### config.mk
export PLATFORM = ihp-sg13g2
export DESIGN_NAME = decode_stage
export DESIGN_NICKNAME = d
export VERILOG_FILES = /design/src/rtl/decode_stage.sv
export SDC_FILE = /design/constraint.sdc
export NUM_CORES = 1
export LEC_CHECK = 0
export BUFFER_PORTS_ARGS = -buffer_cell sg13g2_buf_4
export CORE_ASPECT_RATIO = 0.7
export CORE_UTILIZATION = 35
export CTS_BUF_LIST = sg13g2_buf_16
export DETAILED_ROUTE_END_ITERATION = 8
export PLACE_DENSITY = 0.67
export SLEW_MARGIN = 20
export SYNTH_ARGS = -nofsm -noshare
export SYNTH_HDL_FRONTEND = slang
export SYNTH_SLANG_ARGS = --single-unit
### constraint.sdc
create_clock -name clk -period 4.46 [get_ports clk]
set_clock_uncertainty 0.1 [all_clocks]
set_input_delay 0.669 -clock clk [delete_from_list [all_inputs] [get_ports clk]]
set_output_delay 0.669 -clock clk [all_outputs]
set_load 0.02 [all_outputs]
### src/rtl/decode_stage.sv
// RV32I/RV64I decode stage: field split, immediate sign-extension, illegal detection,
// valid/ready with a 2-entry skid. Optional DECODE_PERF_EN adds transfer counters.
module decode_stage #(
  parameter int XLEN = 32,
  parameter int PC_W = 32
) (
  input  logic            clk,
  input  logic            rst,
  input  logic            flush,
  input  logic            in_valid,
  output logic            in_ready,
  input  logic [31:0]     in_instr,
  input  logic [PC_W-1:0] in_pc,
  output logic            out_valid,
  input  logic            out_ready,
  output logic [PC_W-1:0] out_pc,
  output logic [6:0]      opcode,
  output logic [4:0]      rd,
  output logic [2:0]      funct3,
  output logic [4:0]      rs1,
  output logic [4:0]      rs2,
  output logic [6:0]      funct7,
  output logic [XLEN-1:0] imm,
  output logic [2:0]      imm_type,
  output logic            illegal
`ifdef DECODE_PERF_EN
  ,
  output logic [31:0]     perf_decoded,
  output logic [31:0]     perf_illegal
`endif
);

  localparam logic [6:0] OPC_OP_IMM = 7'b0010011;
  localparam logic [6:0] OPC_LOAD   = 7'b0000011;
  localparam logic [6:0] OPC_JALR   = 7'b1100111;
  localparam logic [6:0] OPC_FENCE  = 7'b0001111;
  localparam logic [6:0] OPC_SYSTEM = 7'b1110011;
  localparam logic [6:0] OPC_STORE  = 7'b0100011;
  localparam logic [6:0] OPC_BRANCH = 7'b1100011;
  localparam logic [6:0] OPC_LUI    = 7'b0110111;
  localparam logic [6:0] OPC_AUIPC  = 7'b0010111;
  localparam logic [6:0] OPC_JAL    = 7'b1101111;
  localparam logic [6:0] OPC_OP     = 7'b0110011;

  localparam logic [2:0] IMM_I    = 3'b000;
  localparam logic [2:0] IMM_S    = 3'b001;
  localparam logic [2:0] IMM_B    = 3'b010;
  localparam logic [2:0] IMM_U    = 3'b011;
  localparam logic [2:0] IMM_J    = 3'b100;
  localparam logic [2:0] IMM_NONE = 3'b111;

  typedef enum logic [1:0] {EMPTY, ONE, FULL} state_t;

  typedef struct packed {
    logic [PC_W-1:0] pc;
    logic [6:0]      opcode;
    logic [4:0]      rd;
    logic [2:0]      funct3;
    logic [4:0]      rs1;
    logic [4:0]      rs2;
    logic [6:0]      funct7;
    logic [XLEN-1:0] imm;
    logic [2:0]      imm_type;
    logic            illegal;
  } dec_t;

  state_t      state, state_n;
  dec_t        dec, out_q, skid_q;
  logic [31:0] imm32;
  logic [2:0]  fmt;
  logic        bad;
  logic        accept, fire, load_out, load_skid, skid_to_out;

  // Immediates are built as 32-bit sign-extended patterns, then widened to XLEN.
  always_comb begin
    imm32 = '0;
    fmt   = IMM_NONE;
    bad   = 1'b0;
    case (in_instr[6:0])
      OPC_OP_IMM: begin
        imm32 = {{20{in_instr[31]}}, in_instr[31:20]};
        fmt   = IMM_I;
        if (in_instr[14:12] == 3'b001)
          bad = (in_instr[31:26] != 6'b000000) || (XLEN == 32 && in_instr[25]);
        else if (in_instr[14:12] == 3'b101)
          bad = (in_instr[31:26] != 6'b000000 && in_instr[31:26] != 6'b010000) ||
                (XLEN == 32 && in_instr[25]);
      end
      OPC_LOAD: begin
        imm32 = {{20{in_instr[31]}}, in_instr[31:20]};
        fmt   = IMM_I;
        bad   = (in_instr[14:12] == 3'b111) ||
                (XLEN == 32 && (in_instr[14:12] == 3'b011 || in_instr[14:12] == 3'b110));
      end
      OPC_JALR: begin
        imm32 = {{20{in_instr[31]}}, in_instr[31:20]};
        fmt   = IMM_I;
        bad   = (in_instr[14:12] != 3'b000);
      end
      OPC_FENCE, OPC_SYSTEM: begin
        imm32 = {{20{in_instr[31]}}, in_instr[31:20]};
        fmt   = IMM_I;
      end
      OPC_STORE: begin
        imm32 = {{20{in_instr[31]}}, in_instr[31:25], in_instr[11:7]};
        fmt   = IMM_S;
        bad   = (in_instr[14:12] > ((XLEN == 64) ? 3'd3 : 3'd2));
      end
      OPC_BRANCH: begin
        imm32 = {{19{in_instr[31]}}, in_instr[31], in_instr[7], in_instr[30:25],
                 in_instr[11:8], 1'b0};
        fmt   = IMM_B;
        bad   = (in_instr[14:12] == 3'b010) || (in_instr[14:12] == 3'b011);
      end
      OPC_LUI, OPC_AUIPC: begin
        imm32 = {in_instr[31:12], 12'b0};
        fmt   = IMM_U;
      end
      OPC_JAL: begin
        imm32 = {{11{in_instr[31]}}, in_instr[31], in_instr[19:12], in_instr[20],
                 in_instr[30:21], 1'b0};
        fmt   = IMM_J;
      end
      OPC_OP: begin
        bad = (in_instr[31:25] != 7'b0000000) && (in_instr[31:25] != 7'b0100000);
      end
      default: bad = 1'b1;
    endcase
    if (in_instr[1:0] != 2'b11)
      bad = 1'b1;
    if (bad) begin
      imm32 = '0;
      fmt   = IMM_NONE;
    end

    dec          = '0;
    dec.pc       = in_pc;
    dec.opcode   = in_instr[6:0];
    dec.rd       = in_instr[11:7];
    dec.funct3   = in_instr[14:12];
    dec.rs1      = in_instr[19:15];
    dec.rs2      = in_instr[24:20];
    dec.funct7   = in_instr[31:25];
    dec.imm      = XLEN'($signed(imm32));
    dec.imm_type = fmt;
    dec.illegal  = bad;
  end

  assign in_ready  = (state != FULL);
  assign out_valid = (state != EMPTY);
  assign accept    = in_valid && in_ready && !flush;
  assign fire      = out_valid && out_ready;

  // Flush overrides everything; in FULL no accept is possible since in_ready is low.
  always_comb begin
    state_n     = state;
    load_out    = 1'b0;
    load_skid   = 1'b0;
    skid_to_out = 1'b0;
    if (flush) begin
      state_n = EMPTY;
    end else begin
      case (state)
        EMPTY: if (accept) begin
          load_out = 1'b1;
          state_n  = ONE;
        end
        ONE: begin
          if (accept && out_ready) begin
            load_out = 1'b1;
          end else if (accept) begin
            load_skid = 1'b1;
            state_n   = FULL;
          end else if (out_ready) begin
            state_n = EMPTY;
          end
        end
        FULL: if (out_ready) begin
          skid_to_out = 1'b1;
          state_n     = ONE;
        end
        default: state_n = EMPTY;
      endcase
    end
  end

  always_ff @(posedge clk or posedge rst) begin
    if (rst) state <= EMPTY;
    else     state <= state_n;
  end

  always_ff @(posedge clk or posedge rst) begin
    if (rst) begin
      out_q           <= '0;
      out_q.imm_type  <= IMM_NONE;
      skid_q          <= '0;
      skid_q.imm_type <= IMM_NONE;
    end else begin
      if (load_out)         out_q <= dec;
      else if (skid_to_out) out_q <= skid_q;
      if (load_skid)        skid_q <= dec;
    end
  end

  assign out_pc   = out_q.pc;
  assign opcode   = out_q.opcode;
  assign rd       = out_q.rd;
  assign funct3   = out_q.funct3;
  assign rs1      = out_q.rs1;
  assign rs2      = out_q.rs2;
  assign funct7   = out_q.funct7;
  assign imm      = out_q.imm;
  assign imm_type = out_q.imm_type;
  assign illegal  = out_q.illegal;

`ifdef DECODE_PERF_EN
  // Counters follow output transfers only, so flushed instructions are never counted.
  always_ff @(posedge clk or posedge rst) begin
    if (rst) begin
      perf_decoded <= '0;
      perf_illegal <= '0;
    end else if (fire) begin
      perf_decoded <= perf_decoded + 32'd1;
      if (out_q.illegal) perf_illegal <= perf_illegal + 32'd1;
    end
  end
`endif

endmodule

* Yosys cells after proc, flatten, opt, wreduce, memory -nomap -nowiden
Cells that the tools add are included.
** Word-level totals
- Bits in registers :: 202
- Word-level logic and storage cells :: 97
** Cells by class
- Order comparisons :: 1
- Equal/unequal tests :: 27
- Mux-type cells :: 27
- Reductions and logical operators :: 21
** Operator list (count)
- $mux 100 :: 2
- $pmux 32 s5 :: 1
- $mux 32 :: 1
- $eq 7x7->1 const B :: 4
- $eq 7x6->1 const B :: 3
- $pmux 3 s5 :: 1
- $eq 7x5->1 const B :: 2
- $mux 1 :: 12
- $mux 2 :: 6
- $reduce_or 5->1 :: 2
- $eq 3x3->1 const B :: 3
- $ne 3x3->1 const B :: 3
- $eq 7x2->1 const B :: 1
- $eq 7x4->1 const B :: 1
- $ne 7x6->1 const B :: 1
- $pmux 1 s7 :: 1
- $reduce_bool 7->1 :: 1
- $eq 3x2->1 const B :: 2
- $ne 6x5->1 const B :: 1
- $pmux 2 s3 :: 1
- $reduce_bool 6->1 :: 1
- $logic_and 1x1->1 :: 5
- $logic_or 1x1->1 :: 5
- $ne 2x2->1 const B :: 2
- 13 further kinds :: 14

* Depth between registers and ports, before layout
- Word-level depth :: 9
- Gate-level depth with buffers :: 10
- Gate-level depth less buffers :: 5

* Least setup slack after synthesis
OpenSTA, ideal clock, no wires.
- Path kind :: input -> register
- From :: in in_instr[5]
- To :: reg skid_q[34] (netlist name)
- Library setup time :: 138 ps
- Data arrival time :: 1614 ps
- Slack :: 2607 ps
- Stages on the path :: 10
- Path buffers :: 5
- Cells stage by stage :: buf_8 -> and2_1 -> buf_4 -> a21o_1 -> buf_8 -> a22oi_1 -> or4_1 -> buf_4 -> buf_8 -> a221oi_1
** On the way
- Cells in the longest elaborated chain, start to end :: 5
** RTL lines
- from (decl) :: RTL line 12 : input logic [31:0] in_instr,
- $eq 7x7->1, or another cell as far along :: RTL line 79 : case (in_instr[6:0])
- $reduce_or 5->1 (no line)
- $pmux 1 s7 :: RTL line 79
- $mux 1 :: RTL line 129 : if (in_instr[1:0] != 2'b11)
- $mux 32 (*) :: RTL line 131 : if (bad) begin
- to (decl) :: RTL line 68 : dec_t dec, out_q, skid_q;
Mark *: on every way between the ends. The rest lies on a longest branch, timed or not.
A chain may end at the register's enable or synchronous reset.

* Worst setup path in the final report
- From :: in out_ready
- To :: reg out_q, in the netlist imm[16]
** On the way
- Cells in the longest elaborated chain, start to end :: 5
** RTL lines
- from (decl) :: RTL line 15 : input logic out_ready,
- $logic_and 1x1->1 :: RTL line 169 : if (accept && out_ready) begin
- $mux 1 :: RTL line 169
- $pmux 1 s2 :: RTL line 163 : case (state)
- $mux 1 :: RTL line 160 : if (flush) begin
- $mux 100 / $reduce_bool 2->1 (equally long branches)
- to (signal assigned) :: RTL line 200 : else if (skid_to_out) out_q <= skid_q;
- to (decl) :: RTL line 68
Several ways; a longest one is shown, not always the timed one.

==> results.md <==
- Fmax: 410 MHz
- Starting Density: 35.9%
- Top cell type's share of synthesized area: 57.4%
- Worst Path Required: 4480 ps
- Final Core Density: 44.5%
- Most common cell after layout, fill and taps aside: dfrbpq_1
- Routed vias: 7648
- Yosys Warn Count: 1
- First drt pass iteration count: 4
- Placed cell count: 1128
- Pwr Density: 242 mW/mm^2
- TritonCTS clock tree: done
- Max_cap viols: 0
- Hold_ws: 185 ps
- Tmin final: 2440 ps
- Die Y: 221 um
- Metal2 Wirelength: 18.6 mm
- Internal: 4.24 mW
- CP peak stage delay: 490 ps
- # nets final: 1230
- Die width: 300 um
- Hold_buf cts: 0
- Tap cell count: 0
- Post-CTS sizing: 0
- Vias in the first global route: 8312
- Antenna Cells: 0
- Crit path buffers/inverters: 7
- Worst-case reg-to-reg path depth: 10
- Largest net degree at the start of global routing: 9
- Count of mapped cells out of synthesis: 919
- Setup bufs post-CTS: 0
- Switching share of total power: 18.1%
- Metal4 wire len: 497 um
- GRT overflow: 0
- First-pass GRT wire length: 59.8 mm
- Routed Metal3 length: 20.5 mm
- DR WL/cell: 34.1 um
- Top_reg_cell synth: dfrbpq_1
- Final setup violation count: 0
- Syn Area/Cell: 18.8 sq um
- Post-Syn Area: 0.0173 sq mm
- Core area: 0.0481 sq mm
- Worst-skew pair later-pin latency: 250 ps
- Crit-path max FO: 8
- Synth area leaders: dfrbpq_1 57%, mux2_1 8.8%, nand2_1 7.7%, a22oi_1 5.2%, o21ai_1 4.0%
- Post-synthesis net count: 988
- Peak supply drop: 0.00436 V
- Routed wire length: 39.6 mm
- CP startpoint kind: input pin
- LEAKAGE: 1820 nW
- Routed Antenna Nets: 0
- Comb pwr share: 10.8%
- Yosys reg bits: 202
- Cell family with most CP delay: buffers and inverters
- Ports: 171
- CP endpoint kind: flop
- Status: completed
- # DRC: 0
- Mux cell area share after synthesis: 8.83%
- Row count: 48
- Area grow syn2layout: 23.9%
- Fin cells: 1162
- Cell depth of the worst hold path: 2
- Arrival @ worst endpoint: 2460 ps
- Fin. Hold Viols: 0
- Global Route Usage Sum: 7.69%
- Levels on crit path: 11
- Final RePlAce weighted congestion: 0.514
- CP Cell Sequence: buf_4, inv_1, nor3_1, buf_1, buf_1, buf_1, buf_1, buf_1, nor2b_1, a22oi_1, o21ai_1
- RSZ-0062 raised after global routing: false
- Post-DP HPWL: 31.2 mm
- Clk buf depth: 3
- Simple-gate share of the synthesized area: 15.1%
- Slew HR: 73.0%
- Commonest cells after routing, fill and taps aside: 202 x dfrbpq_1, 183 x nand2_1, 170 x buf_4, 130 x buf_1, 84 x mux2_1
- Area fraction in compound gates after synthesis: 13.5%
- Reg power frac: 57.1%
- CTS H-tree depth: 2
- Die Footprint: 0.0663 sq mm
- Final period utilization: 54.7%
- Max-fanout violation count: 0
- Hold Crit Class: flop to flop
- Clock sink count: 202
- Initial antenna violation count: 0
- Proportion of layout cells with a drive suffix above 1: 17.8%
- Register area share after synthesis: 57.4%
- Sw Pwr: 0.938 mW
- Count of cell types in the netlist: 30
- Worst-path clk slew: 30 ps
- Vias per cell: 6.58
- CTS Buf Count: 31
- CP max stage cell: nor3_1
- TNS Setup: 0 ps
- Port-buffer cells: 170
- Worst-Margin Slew: 676 ps
- Most frequent CP cell: buf_1
- Number of max-slew violations in the final report: 0
- Clock share of power: 32.1%
- Post-synthesis xor/xnor area fraction: 0.0841%
- Initial drt markers: 353
- Largest family of logic cells by synthesized area: simple AND/OR/NAND/NOR gates
- CP Class: input pin to flop
- CTS root buffer: buf_16
- Area leader, netlist: dfrbpq_1
[area by class of cell]
cell class                 instances  area, sq um
multi-input combinational        614         6470
fill                            2815        26700
inverter                          12         65.3
timing repair buffer             300         3410
sequential                       202         9900
clock buffer                      34         1540
[tightest hold or removal path: cells and delay by family, from the launching register on]
kind / cells / cell delay [ps]
AO/OA/AOI/OAI: 1 / 40
AND/OR/NAND/NOR: 1 / 40
flip-flops: 1 / 180
[synthesized netlist by cell type (4+ instances only)]
master      n
and4_1      4
nor2b_1    24
nor3_1      4
or2_1       4
a21o_1     25
a221oi_1   23
nand3_1     8
dfrbpq_1  202
nand3b_1   11
and3_1      4
and2_1      4
buf_4       9
nor2_1     25
nand4_1    24
buf_2      18
mux2_1     84
nand2b_1    9
o21ai_1    77
a21oi_1    10
a22oi_1    82
buf_8       4
inv_1      12
buf_1      60
nand2_1   183
[logic make-up (layout without fill, tap and decap cells)]
group,Yosys count,after routing
simple gates,312,312
xor+xnor,1,1
flops,202,202
buf+inv,103,346
mux,84,84
compound gates,217,217
[power groups by stage]
stage | clock [mW] | combinational [mW] | sequential (mW)
finish | 1.66 | 0.561 | 2.96
global route | 1.74 | 0.612 | 2.98
CTS | 1.68 | 0.569 | 2.96
detailed placement | 0 | 0.563 | 2.97
global placement | 0 | 0.555 | 2.97
floorplan | 0 | 0.253 | 3.03
[flip-flops by register name, indices dropped and copies added, names as in the netlist]
register / count
rs2: 5
rd: 5
imm: 32
imm_type: 3
illegal: 1
out_pc: 32
opcode: 7
state: 2
funct7: 7
rs1: 5
skid_q: 100
funct3: 3
[metal layers]
metal / global-route usage, % / vias to the layer above / share of wire (%)
Metal1: - / 3901 / -
Metal2: 16.5 / 3636 / 47
Metal3: 14.3 / 111 / 52
Metal4: 0.0454 / 0 / 1.3
Metal5: 0 / - / 0
[final timing paths]
check                                       start                     end  slack (ps)
setup / recovery                        out_ready     imm[16]$_DFFE_PP0P_        2020
hold / removal             skid_q[17]$_DFFE_PP0P_  skid_q[17]$_DFFE_PP0P_         180
setup reg to reg             state[0]$_DFFE_PP0P_     imm[16]$_DFFE_PP0P_        2180
hold reg to reg            skid_q[17]$_DFFE_PP0P_  skid_q[17]$_DFFE_PP0P_         180
max in group asynchronous                     rst  skid_q[29]$_DFFE_PP0P_        2510
min in group asynchronous                     rst  out_pc[31]$_DFFE_PP0P_         700
[through the flow]
stage / total power, mW / worst slack, ps / instance area, sq um
global route: 5.33 / 1790 / 21400
floorplan: 3.28 / 59.2 / 17300
CTS: 5.20 / 2000 / 21400
finish: 5.18 / 2020 / 21400
detailed placement: 3.54 / 1730 / 19800
global placement: 3.52 / 1830 / 19800
No activity file was read; power rests on OpenSTA's default activity.
